$ cat config.mk
export PLATFORM = ihp-sg13g2
export DESIGN_NAME = fft_frame_tx
export DESIGN_NICKNAME = d
export VERILOG_FILES = /design/src/rtl/fft_frame_tx.sv
export SDC_FILE = /design/constraint.sdc
export NUM_CORES = 1
export LEC_CHECK = 0
export BUFFER_PORTS_ARGS = -buffer_cell sg13g2_buf_2
export CAP_MARGIN = 25
export CORE_ASPECT_RATIO = 0.8
export CORE_UTILIZATION = 39
export CTS_BUF_LIST = sg13g2_buf_8
export DETAILED_ROUTE_END_ITERATION = 6
export SLEW_MARGIN = 20
export SYNTH_ARGS = -nofsm -noshare
export SYNTH_HDL_FRONTEND = slang
export SYNTH_SLANG_ARGS = --single-unit
export TNS_END_PERCENT = 30
$ cat constraint.sdc
create_clock -name clk -period 1.5 [get_ports clk]
set_clock_uncertainty 0.1 [all_clocks]
set_input_delay 0.375 -clock clk [delete_from_list [all_inputs] [get_ports clk]]
set_output_delay 0.375 -clock clk [all_outputs]
set_load 0.05 [all_outputs]
$ cat src/rtl/fft_frame_tx.sv
// Frames an unframed complex sample stream into 2**N_LOG2-beat Avalon-ST packets for the FFT sink.
// A one-entry output register absorbs sink_ready backpressure. Aborted frames are zero-padded to full length.
module fft_frame_tx #(
  parameter int DATA_W = 16,
  parameter int N_LOG2 = 10
) (
  input  logic                     clk,
  input  logic                     reset_n,
  input  logic                     start,
  input  logic                     abort,
  input  logic                     cfg_inverse,
  input  logic                     cfg_continuous,
  input  logic                     in_valid,
  output logic                     in_ready,
  input  logic signed [DATA_W-1:0] in_real,
  input  logic signed [DATA_W-1:0] in_imag,
  output logic                     sink_valid,
  input  logic                     sink_ready,
  output logic [1:0]               sink_error,
  output logic                     sink_sop,
  output logic                     sink_eop,
  output logic signed [DATA_W-1:0] sink_real,
  output logic signed [DATA_W-1:0] sink_imag,
  output logic                     inverse,
  output logic                     busy,
  output logic                     aborted,
  output logic [15:0]              frames_sent
);

  typedef enum logic [1:0] {
    IDLE   = 2'd0,
    STREAM = 2'd1,
    FLUSH  = 2'd2
  } state_t;

  localparam logic [N_LOG2-1:0] CNT_LAST = '1;
  localparam logic [N_LOG2-1:0] CNT_ONE  = N_LOG2'(1);

  state_t                    state_q, state_d;
  logic [N_LOG2-1:0]         cnt_q, cnt_d;
  logic                      sink_valid_q, sink_valid_d;
  logic                      sop_q, sop_d;
  logic                      eop_q, eop_d;
  logic signed [DATA_W-1:0]  real_q, real_d;
  logic signed [DATA_W-1:0]  imag_q, imag_d;
  logic                      inverse_q, inverse_d;
  logic                      aborted_q, aborted_d;
  logic [15:0]               frames_q, frames_d;

  logic out_free;
  logic accept;
  logic cnt_last;

  assign out_free = ~sink_valid_q | sink_ready;
  assign in_ready = (state_q == STREAM) & out_free;
  assign accept   = in_valid & in_ready;
  assign cnt_last = (cnt_q == CNT_LAST);

  always_comb begin
    state_d      = state_q;
    cnt_d        = cnt_q;
    sink_valid_d = sink_valid_q & ~sink_ready;
    sop_d        = sop_q;
    eop_d        = eop_q;
    real_d       = real_q;
    imag_d       = imag_q;
    inverse_d    = inverse_q;
    aborted_d    = aborted_q;
    frames_d     = frames_q;

    if (sink_valid_q & sink_ready & eop_q)
      frames_d = frames_q + 16'd1;

    unique case (state_q)
      IDLE: begin
        if (start) begin
          state_d   = STREAM;
          cnt_d     = '0;
          aborted_d = 1'b0;
        end
      end

      STREAM: begin
        if (accept) begin
          sink_valid_d = 1'b1;
          sop_d        = (cnt_q == '0);
          eop_d        = cnt_last;
          real_d       = in_real;
          imag_d       = in_imag;
          cnt_d        = cnt_q + CNT_ONE;
          if (cnt_q == '0)
            inverse_d = cfg_inverse;
          if (cnt_last && !cfg_continuous)
            state_d = IDLE;
        end
        // An abort coinciding with the eop beat is moot: the frame already completed.
        if (abort && !(accept && cnt_last)) begin
          if (cnt_d == '0) begin
            state_d = IDLE;
          end else begin
            state_d   = FLUSH;
            aborted_d = 1'b1;
          end
        end
      end

      FLUSH: begin
        if (out_free) begin
          sink_valid_d = 1'b1;
          sop_d        = 1'b0;
          eop_d        = cnt_last;
          real_d       = '0;
          imag_d       = '0;
          cnt_d        = cnt_q + CNT_ONE;
          if (cnt_last)
            state_d = IDLE;
        end
      end

      default: state_d = IDLE;
    endcase
  end

  always_ff @(posedge clk or negedge reset_n) begin
    if (!reset_n) begin
      state_q      <= IDLE;
      cnt_q        <= '0;
      sink_valid_q <= 1'b0;
      sop_q        <= 1'b0;
      eop_q        <= 1'b0;
      real_q       <= '0;
      imag_q       <= '0;
      inverse_q    <= 1'b0;
      aborted_q    <= 1'b0;
      frames_q     <= '0;
    end else begin
      state_q      <= state_d;
      cnt_q        <= cnt_d;
      sink_valid_q <= sink_valid_d;
      sop_q        <= sop_d;
      eop_q        <= eop_d;
      real_q       <= real_d;
      imag_q       <= imag_d;
      inverse_q    <= inverse_d;
      aborted_q    <= aborted_d;
      frames_q     <= frames_d;
    end
  end

  assign sink_valid  = sink_valid_q;
  assign sink_error  = 2'b00;
  assign sink_sop    = sop_q;
  assign sink_eop    = eop_q;
  assign sink_real   = real_q;
  assign sink_imag   = imag_q;
  assign inverse     = inverse_q;
  assign busy        = (state_q != IDLE) | sink_valid_q;
  assign aborted     = aborted_q;
  assign frames_sent = frames_q;

endmodule

### Yosys cells after proc, flatten, opt, wreduce, memory -nomap -nowiden

Index checks and enable logic that the tools add are counted.

* word-level logic and storage cells: 80
* RAM bits: 0
* bits in latches: 0
* output and inout bits: 57
* register bits after elaboration: 65
* memory bits (read-only): 0
* memories kept: 0
* input bits: 40

* muxes and demuxes: 31
* add/subtract/negate cells: 2
* multipliers: 0
* shift operators: 0
* magnitude comparators: 0
* reduce and logical (&&, ||, !) cells: 17
* bitwise operators: 9
* divide/modulo/power cells: 0
* equality and inequality tests: 11

Operators by type and width (number)
* $pmux 16 s2: 2
* $mux 16: 3
* $mux 10: 4
* $pmux 10 s3: 1
* $logic_not 10->1: 2
* $add 16x1->16 const B: 1
* $mux 2: 7
* $add 10x1->10 const B: 1
* $eq 10x10->1 const B: 1
* $ne 2x2->1 const B: 5
* $mux 1: 9
* $reduce_and 3->1: 3
* $pmux 1 s2: 4
* $pmux 2 s3: 1
* $reduce_bool 2->1: 3
* $and 1x1->1: 5
* $reduce_and 5->1: 1
* $reduce_and 4->1: 1
* $logic_and 1x1->1: 3
* $ne 3x1->1 const B: 1
* $ne 3x2->1 const B: 1
* $reduce_bool 3->1: 1
* $eq 2x1->1 const B: 1
* $eq 2x2->1 const B: 1
* 5 further kinds: 8

### Depth between registers and ports, before layout

Gate-level depths: netlist (run 1).

* word-level depth: 10
* mapped depth: 7
* gate-level depth less buffers: 4

### Worst setup path before layout (run 1)

Ideal clock, no wire load.

* kind: register -> register
* from: register sink_valid_q (netlist: sink_valid)
* to: register frames_q[15] (netlist: frames_sent[15])
* slack: 106 ps
* setup time: 129 ps
* arrival time: 1165 ps
* stages on the path, launching flop included: 5
* data required time: 1271 ps
* period minus slack after synthesis: 1394 ps
* buffers on the path: 0
* cells stage by stage: dfrbpq_1 nand4_1 nor4_1 nand3_1 xnor2_1

* word-level cells in the longest chain between the ends: 2

Ends and longest elaborated chain
* from (decl): line 41 `logic sink_valid_q, sink_valid_d;`
* from (signal assigned): line 139 `sink_valid_q <= sink_valid_d;`
* $and 1x1->1 (2 in a row): line 71 `if (sink_valid_q & sink_ready & eop_q)`
* to (signal assigned): line 146 `frames_q <= frames_d;`
* to (decl): line 48 `logic [15:0] frames_q, frames_d;`

No other way between the ends.
A chain may end at the register's enable or synchronous reset.

### Final worst setup path (run 1)

* from: register state_q[1]
* to: output port in_ready

* word-level cells in the longest chain between the ends: 2

Ends and longest elaborated chain
* from (decl): line 39 `state_t state_q, state_d;`
* from (signal assigned): line 137 `state_q <= state_d;`
* $eq 2x1->1: line 55 `assign in_ready = (state_q == STREAM) & out_free;`
* $and 1x1->1: line 55
* to (decl): line 14 `output logic in_ready,`

No other way between the ends.

==> metrics, run 1 <==
setup repair bufs after CTS 0; HP Class flop to flop; Worst path depth 4; Final Wtd Congestion between 0.5 and 0.6; synthesized area between 0.005 and 0.006 mm2; Yosys top cell by area dfrbpq_1; Max VDD drop around 13 mV; largest net degree at the start of global routing 17; Crit Path Class flop to primary output; Worst path slowest cell dfrbpq_2; unrepaired setup endpoints after global routing false; total chip power roughly 6.6 mW; CP Launch Point state_q[1]; core area 0.0133 mm2; NetSw roughly 2.1 mW; Data required, critical path 1.02 ns; Cell Count, Final, Fillers Out approximately 440; Multi-input gate area 0.00179 mm2; final net count approximately 470; total number of H-tree levels 4; DRT iter0 DRCs about 120; worst-margin pin slew 0.250 ns; # Taps 0; total number of vias 2627; Post-DRT Antenna Nets 0; Max Fclk between 0.7 and 0.8 GHz; Reg2Reg Depth 6; GRT overflow 0; Period minus WS final about 1.4 ns; Clock power frac between 20 and 25%; number of warnings issued by yosys 1; power share of the combinational group between 30% and 40%; buffer levels on the longest clock path 2; FF-to-FF End cnt_q[3]; IO buf count between 90 and 100; Leakage ~440 nW; status complete, but fails checks; Total Routing Usage GR roughly 6.9%; vias per inst between 5 and 6; reg2reg start state_q[0]; fin crit share 93.5%; HPWL Detailed around 9.2 mm; worst-path cell chain buf_1 -> nand2b_1 -> nor2_1 -> buf_4; DIE WIDTH about 170 um; io pins 97; global-route wire length before repair 17.9 mm; cts hold-fix bufs 0; synth top area cells dfrbpq_1, a22oi_1, inv_1; CTS tree done; Resize count post-CTS 0; initial core utilization approximately two fifths; total of max-cap violations 0; vias in the first global route roughly 2.8k; Cell Int Power around 4.5 mW; post-synth top area share 59.9%; fraction of layout cells with a size suffix above 1 about 28%; final worst-path setup slack a little under 0.1 ns; pre-CTS setup slack 0.0746 ns; Root Driver buf_8; Worst setup endpoint in_ready; relative slew slack about 90%; Reg2Reg Setup Slack ~0.20 ns; Num Clock Sinks 65; antenna violations before repair 0; failing checks max-fanout violations; Worst setup EP type primary output; largest fanout on the critical path 8; register share of total power 48.4%; unique cell type count in the Yosys netlist 29; Num CTS Buffers 17; Setup crit start kind flop; Avg WL per Cell approximately 26 um; family with the most delay on the worst path buffers and inverters; max incr delay on CP around 0.22 ns; Final Hold Vio Count 0; Die H 139 um; final setup violation count 0; sequential cell area fraction in the yosys report between 50% and 60%; detailed-route wire length 11.6 mm; pins over their fanout limit 1; PwrDens between 900 and 1000 mW/mm2; Pre-Repair DR Iteration Count 4; Synth Instances approximately 290; Final Max Tran Viols 0; #FFs+latches synth 65; area of the die ~0.023 mm2; Reg clk slew, reported paths around 0.030 ns; worst skew pair latency 0.22 ns; Ant. Diodes 0; Setup TNS 0 ns; Mean Syn Cell Area 18.4 um2; FP Rows 27; # fillers 760; worst path arrival time around 0.93 ns; Switching Share 31.6%; dpl cells between 400 and 500; DR DRC count 0; WP buf/inv 2; FF/Latch Area ~0.0032 mm2; Final Hold Slack approximately 0.18 ns; Layout Area Growth over Synthesis 30.8%
## state kept, by name (all words and copies together) (netlist names)
register	count
frames_sent	16
sink_imag	16
sink_real	16
cnt_q	10
state_q	2
aborted	1
inverse	1
sink_eop	1
sink_sop	1
sink_valid	1
## area by class of cell
cell class,count,share of cell area [%]
inverter,43,3.36
timing repair buffer,134,17.9
sequential,65,45.8
clock inverter,15,1.17
multi-input combinational,168,25.7
clock buffer,17,5.76
tie,2,0.209
## cells in the mapped netlist, drive strengths merged
cell	count
nand2b	4
a22oi	36
mux2	3
inv	43
nor2b	2
or2	4
and3	4
nand3b	3
nand4	16
nor3	6
nand2	14
o21ai	6
or4	1
tielo	1
nor4	4
and4	3
a21o	5
a21oi	8
nor2	10
and2	3
dfrbpq	65
xor2	3
xnor2	13
a221oi	3
buf	12
nand3	17
## routing by layer
layer | global-route usage (%) | wire, um
Metal2 | 16.5 | 6020
Metal3 | 11.6 | 5310
Metal4 | 0 | 254
Metal5 | 0 | 0
## power groups by stage
stage               Combinational [mW]  Clock (mW)  Sequential [mW]
floorplan                        0.679           0             3.85
global placement                  2.02           0             3.22
detailed placement                2.06           0             3.22
CTS                               2.06        1.40             3.21
global route                      2.21        1.47             3.25
finish                            2.05        1.38             3.21
## logic make-up after synthesis
family | synth area share, %
AO/OA/AOI/OAI | 11.9
AND/OR/NAND/NOR | 16.4
multiplexers | 1.02
other | 0.137
XOR/XNOR | 4.37
buffers and inverters | 6.31
flip-flops | 59.9
## cells in the final DEF, fill, tap and decap left out, types with 5 or more instances in the layout
cell       n
xnor2_1   13
nand2_1   14
buf_1     29
nor3_1     5
a21o_1     5
buf_4      5
nor2_1    10
nand4_1   16
dfrbpq_1  64
o21ai_1    6
nand3_1   17
buf_8     21
a21oi_1    7
a22oi_1   36
buf_2     96
inv_1     58
## how the worst min path moves through the flow
stage,start,endpoint,slack (ns),cells after the start
after CTS,frames_sent[15],frames_sent[15],0.18,1
after global placement,frames_sent[12],frames_sent[12],0.18,1
final,frames_sent[15],frames_sent[15],0.18,1
after global routing,frames_sent[15],frames_sent[15],0.19,1
after floorplan,cnt_q[2],cnt_q[2],0.19,2
after detailed placement,frames_sent[15],frames_sent[15],0.18,1
## metrics by stage
step	cell area, um2	util [%]
2_1_floorplan	5330	-
3_3_place_gp	6470	48.7
3_5_place_dp	6470	48.7
4_1_cts	6950	52.3
5_1_grt	6960	52.4
6_report	6960	52.4
Note: power is estimated with default switching activity, not from simulation.
==> run 2: changes to the inputs <==
--- a/config.mk
+++ b/config.mk
@@ -11,6 +11,7 @@
 export CORE_UTILIZATION = 39
 export CTS_BUF_LIST = sg13g2_buf_8
 export DETAILED_ROUTE_END_ITERATION = 6
+export GPL_ROUTABILITY_DRIVEN = 0
 export SLEW_MARGIN = 20
 export SYNTH_ARGS = -nofsm -noshare
 export SYNTH_HDL_FRONTEND = slang
==> constraint.sdc (replaced) <==
create_clock -name clk -period 1.5 [get_ports clk]
set_clock_uncertainty 0.1 [all_clocks]
set_input_delay 0.075 -clock clk [delete_from_list [all_inputs] [get_ports clk]]
set_output_delay 0.075 -clock clk [all_outputs]
set_load 0.05 [all_outputs]
==> run 2 against run 1 <==
Effect of this change:
- the flow still finishes with violations (max-fanout violations)
- sequential share of layout area shrank 2.9 points
- final cell count grew 6.5%
- core utilization grew 3.5 points
- via count grew 1.9%
- register-to-register slack lost 0.10 ns
- sequential power is essentially flat
- combinational power is essentially flat
- setup slack lost 0.017 ns
- fmax shrank 1.2%
- clock power is essentially flat
- highest routed layer unchanged
==> metrics, run 2 (synthesis results as in run 1) <==
Finished Cell Area 0.00742 mm2 (was 0.00696 mm2); vias in the first global route 2848 (was 2812); Layout Area Growth over Synthesis 39.5% (was 30.8%); wire length on Metal4 231 um (was 254 um); total number of vias 2676 (was 2627); Avg WL per Cell 24.8 um (was 26.1 um); Root Driver buf_8 (unchanged); largest fanout on the critical path 7 (was 8); Period minus WS final 1.42 ns (was 1.40 ns); FP Rows 27 (unchanged); Leakage 413 nW (was 435 nW); fraction of layout cells with a size suffix above 1 24.5% (was 28.2%); Num CTS Buffers 17 (unchanged); Num Clock Sinks 65 (unchanged); FF/Latch Area 0.00318 mm2 (was 0.00319 mm2); Resize count post-CTS 0 (unchanged); Final Max Tran Viols 0 (unchanged); antenna violations before repair 0 (unchanged); Max Fclk 0.705 GHz (was 0.713 GHz); Total Routing Usage GR 7.12% (was 6.91%); # Taps 0 (unchanged); Reg clk slew, reported paths 0.03 ns (about the same); io pins 97 (unchanged); Die H 139 um (unchanged); worst skew pair latency 0.22 ns (about the same); Final Hold Vio Count 0 (unchanged); worst-margin pin slew 0.319 ns (was 0.250 ns); detailed-route wire length 11.7 mm (was 11.6 mm); relative slew slack 87.3% (was 90.0%); Worst setup EP type flop (was primary output); Ant. Diodes 0 (unchanged); most common cell after layout, fill and taps aside buf_2 (unchanged); Data required, critical path 1.50 ns (was 1.02 ns); Setup TNS 0 ns (unchanged); HP Class input pin to flop (was flop to flop); final net count 500 (was 471); vias per inst 5.66 (was 5.92); HPWL Detailed 8.76 mm (was 9.17 mm); Setup crit start kind input pin (was flop); failing checks max-fanout violations (unchanged); final setup violation count 0 (unchanged); GRT overflow 0 (unchanged); setup repair bufs after CTS 0 (unchanged); Crit Path Class input pin to flop (was flop to primary output); # fillers 741 (was 760); Max VDD drop 17.1 mV (was 12.7 mV); DRT iter0 DRCs 168 (was 117); Pre-Repair DR Iteration Count 5 (was 4); Metal2 wire length 6.31 mm (was 6.02 mm); unrepaired setup endpoints after global routing true (was false); buffer levels on the longest clock path 2 (unchanged); fin crit share 94.6% (was 93.5%); Placement Cell Area 0.00633 mm2 (was 0.00647 mm2); initial core utilization 40.1% (unchanged); area of the die 0.0231 mm2 (unchanged); commonest non-fill, non-tap cells in the layout buf_2, dfrbpq_1, inv_1 (unchanged); CTS tree done (unchanged); total number of H-tree levels 4 (unchanged); IO buf count 94 (unchanged); largest net degree at the start of global routing 17 (unchanged); Metal3 wire length 5.18 mm (was 5.31 mm); pins over their fanout limit 1 (unchanged); worst path arrival time 1.42 ns (was 0.93 ns); core area 0.0133 mm2 (unchanged); DIE WIDTH 166 um (unchanged); DR DRC count 0 (unchanged); total of max-cap violations 0 (unchanged); PwrDens 892 mW/mm2 (was 953 mW/mm2); Multi-input gate area 0.00179 mm2 (unchanged); status complete, but fails checks (unchanged); global-route wire length before repair 18.6 mm (was 17.9 mm); Post-DRT Antenna Nets 0 (unchanged)
[run 2: critical path, stage by stage]
cell and delay, ns:
dlygate4sd3_1 0.35, buf_2 0.09, nand4_1 0.26, nor3_2 0.31
and4_1 0.23, xor2_1 0.09
[run 2: report_power, final]
part / switching (mW) / internal (mW) / total (mW)
Clock: 0.514 / 0.853 / 1.37
Combinational: 1.39 / 0.663 / 2.05
Sequential: 0.197 / 3.01 / 3.20
Total: 2.10 / 4.52 / 6.62
[run 2: final cells by class]
cell class,count,area share (%)
Clock buffer,17,5.40
Clock inverter,15,1.10
Multi-Input combinational cell,168,24.1
Inverter,43,3.15
Timing Repair Buffer,163,23.1
Tie cell,2,0.196
Sequential cell,65,42.9
[run 2: through the flow]
stage / hold slack (ns) / total power, mW / std cells / setup WS, ns / util (%)
6_report: 0.0512 / 6.62 / 473 / 0.0808 / 55.9
5_1_grt: 0.0620 / 6.94 / 473 / -0.00890 / 55.9
4_1_cts: 0.0374 / 6.65 / 473 / 0.0715 / 55.9
3_5_place_dp: 0.154 / 5.21 / 404 / 0.118 / 47.7
3_3_place_gp: 0.150 / 5.19 / 404 / 0.200 / 47.7
2_1_floorplan: 0.0544 / 4.53 / 290 / 0.106 / -
[run 2: timing repair]
item | in CTS | in global routing
hold buffers | 37 | 0
endpoints found under the setup margin | 0 | 2
hold endpoints to repair | 40 | 0
[run 2: worst paths after layout]
kind / endpoint / startpoint / slack, ns / cells after the start
worst max-delay path: frames_sent[9] / sink_ready / 0.08 / 6
worst min-delay path: state_q[0] / cfg_continuous / 0.05 / 4
worst max register to register: frames_sent[9] / sink_valid / 0.10 / 4
worst min register to register: frames_sent[15] / frames_sent[15] / 0.19 / 1
max in group asynchronous: sink_imag[2] / reset_n / 0.47 / 4
min in group asynchronous: frames_sent[8] / reset_n / 0.35 / 2
[run 2: metal layers]
layer / part of all wire (%) / track usage (%)
Metal3: 44 / 11.1
Metal5: 0 / 0
Metal4: 2.0 / 0
Metal2: 54 / 18.1
==> run 3: changes to the inputs <==
--- a/config.mk
+++ b/config.mk
@@ -5,6 +5,7 @@
 export SDC_FILE = /design/constraint.sdc
 export NUM_CORES = 1
 export LEC_CHECK = 0
+export ABC_AREA = 0
 export BUFFER_PORTS_ARGS = -buffer_cell sg13g2_buf_2
 export CAP_MARGIN = 25
 export CORE_ASPECT_RATIO = 0.8
==> constraint.sdc (replaced) <==
create_clock -name clk -period 1.47 [get_ports clk]
set_clock_uncertainty 0.1 [all_clocks]
set_input_delay 0.0735 -clock clk [delete_from_list [all_inputs] [get_ports clk]]
set_output_delay 0.0735 -clock clk [all_outputs]
set_load 0.1 [all_outputs]
==> run 3 against run 2 <==
Effect of this change:
- the run still ends with max-fanout violations unresolved
- register-to-register slack improved by 0.04 ns
- core utilization fell by 0.16 points
- non-clock buffer count is 4 lower
- critical path depth unchanged
- global-route usage grew 0.056 points
- sequential power rose by 2%
- combinational power up 41%
- die area did not move
- largest cell class unchanged
- largest power group unchanged
- highest routed layer unchanged
==> metrics, run 3 (synthesis results as in run 1) <==
status complete, but fails checks (unchanged); failing checks max-fanout violations (unchanged); fin crit share between 90% and 100%; total chip power 7.58 mW (was 6.62 mW); Num CTS Buffers 17 (unchanged); most common cell after layout, fill and taps aside buf_2 (unchanged); largest fanout on the critical path 7 (unchanged); total of max-cap violations 0 (unchanged); Num Clock Sinks 65 (unchanged); Total Routing Usage GR 7.18% (was 7.12%); Max Fclk about 0.73 GHz; Leakage 420 nW (was 413 nW); PwrDens 1020 mW/mm2 (was 892 mW/mm2); HP Class input pin to flop (unchanged); initial core utilization 40.1% (unchanged); final setup violation count 0 (unchanged); DIE WIDTH 166 um (unchanged); Reg clk slew, reported paths 0.03 ns (about the same); GRT overflow 0 (unchanged); DR DRC count 0 (unchanged); Period minus WS final 1.36 ns; total number of H-tree levels 4 (unchanged); total number of vias 2708 (was 2676); FP Rows 27 (unchanged); Resize count post-CTS 0 (unchanged); Final Hold Slack 0.0241 ns (was 0.0512 ns); HPWL Detailed 9.08 mm (was 8.76 mm); relative slew slack 88.0% (was 87.3%); worst path arrival time 1.37 ns (was 1.42 ns); Pre-Repair DR Iteration Count 4 (was 5); core area 0.0133 mm2 (unchanged); Data required, critical path 1.47 ns (was 1.50 ns); DRT iter0 DRCs 151 (was 168); unrepaired setup endpoints after global routing true (unchanged); antenna violations before repair 0 (unchanged); worst-path cell chain dlygate4sd3_1 -> buf_2 -> nand2b_1 -> nand3_1 -> a221oi_1 -> or2_1 (was dlygate4sd3_1 -> buf_2 -> nand4_1 -> nor3_2 -> and4_1 -> xor2_1); worst skew pair latency 0.22 ns (about the same); CP Launch Point sink_ready (unchanged); Post-DRT Antenna Nets 0 (unchanged); reg2reg start state_q[0] (was sink_valid); pins over their fanout limit 1 (unchanged); Worst setup EP type flop (unchanged); hold path start abort (was cfg_continuous); IO buf count 94 (unchanged); CTS tree done (unchanged); NetSw 2.95 mW (was 2.10 mW); Die H 139 um (unchanged); Final Max Tran Viols 0 (unchanged); io pins 97 (unchanged); Setup TNS 0 ns (unchanged); Setup crit start kind input pin (unchanged); family with the most delay on the worst path simple AND/OR/NAND/NOR gates (unchanged); register share of total power 43.3% (was 48.4%); Final Hold Vio Count 0 (unchanged); largest net degree at the start of global routing 17 (unchanged); detailed-route wire length 12.1 mm (was 11.7 mm); Cell Int Power 4.62 mW (was 4.52 mW); Clock power frac 18.4% (was 20.7%); global-route wire length before repair 18.7 mm (was 18.6 mm); fraction of layout cells with a size suffix above 1 26.7% (was 24.5%); final core occ 55.7% (was 55.9%); Crit Path Class input pin to flop (unchanged); vias in the first global route 2829 (was 2848); max incr delay on CP 0.35 ns (about the same); Avg WL per Cell 25.8 um (was 24.8 um); WP buf/inv 2 (unchanged); Layout Area Growth over Synthesis 39.1% (was 39.5%); vias per inst 5.77 (was 5.66); worst-margin pin slew 0.302 ns (was 0.319 ns); commonest non-fill, non-tap cells in the layout buf_2, inv_1, dfrbpq_1 (was buf_2, dfrbpq_1, inv_1); # Taps 0 (unchanged); Worst path slowest cell dlygate4sd3_1 (unchanged); buffer levels on the longest clock path 2 (unchanged); area of the die 0.0231 mm2 (unchanged); Ant. Diodes 0 (unchanged); power share of the combinational group 38.3% (was 31.0%); Root Driver buf_8 (unchanged); final net count 496 (was 500); Max VDD drop 12.4 mV (was 17.1 mV); Switching Share 39.0% (was 31.7%)
[run 3: changes by cell type in the layout (fill, tap and decap cells not counted), sizes merged]
cell,delta
buf,-3
dlygate4sd3,-1
[run 3: worst paths after layout]
check                                        to  slack, ns  cells after the start
worst min-delay path                    aborted       0.02                      4
worst max register to register       state_q[1]       0.14                      4
max in group asynchronous         sink_imag[15]       0.41                      4
worst min register to register  frames_sent[15]       0.18                      1
worst max-delay path                 state_q[1]       0.11                      6
min in group asynchronous          sink_real[3]       0.34                      2
[run 3: tightest hold or removal path, stage by stage]
cell and delay [ns]:
buf_2 0.06, nand2_1 0.03, a221oi_1 0.06, a21o_1 0.08
[run 3: power by group through the flow]
stage,registers (mW),clock network (mW),logic (mW)
finish,3.28,1.39,2.90
detailed placement,3.30,0,2.84
floorplan,4.69,0,0.753
global route,3.32,1.48,3.05
CTS,3.28,1.41,2.89
global placement,3.30,0,2.81
[run 3: final cells by class]
cell class              instances  area (um2)
clock buffers                  17         401
clock inverters                15        81.6
fillers                       722        5880
inverters                      43         234
multi-input cells             168        1790
flip-flops and latches         65        3200
tie cells                       2        14.5
repair buffers                159        1680
[run 3: per-layer routing]
metal	global-route usage, %	part of all wire, %	wire length [um]	up-vias
Metal5	0	0	0	-
Metal4	0.156	2.8	334	0
Metal3	11.0	42	5110	63
Metal2	18.3	55	6670	1230
Metal1	-	-	-	1415
[run 3: repair_timing]
item / CTS / global route
hold buffers: 36 / 0
setup buffers: 0 / 0
setup endpoints to repair: 0 / 2
endpoints found under the hold margin: 39 / 0
[run 3: metrics by stage]
stage | std cells | worst slack (ns) | instance area [um2]
2_1_floorplan | 290 | 0.0641 | 5340
3_3_place_gp | 401 | 0.181 | 6330
3_5_place_dp | 401 | 0.168 | 6330
4_1_cts | 469 | 0.0994 | 7400
5_1_grt | 469 | -0.0273 | 7400
6_report | 469 | 0.106 | 7400
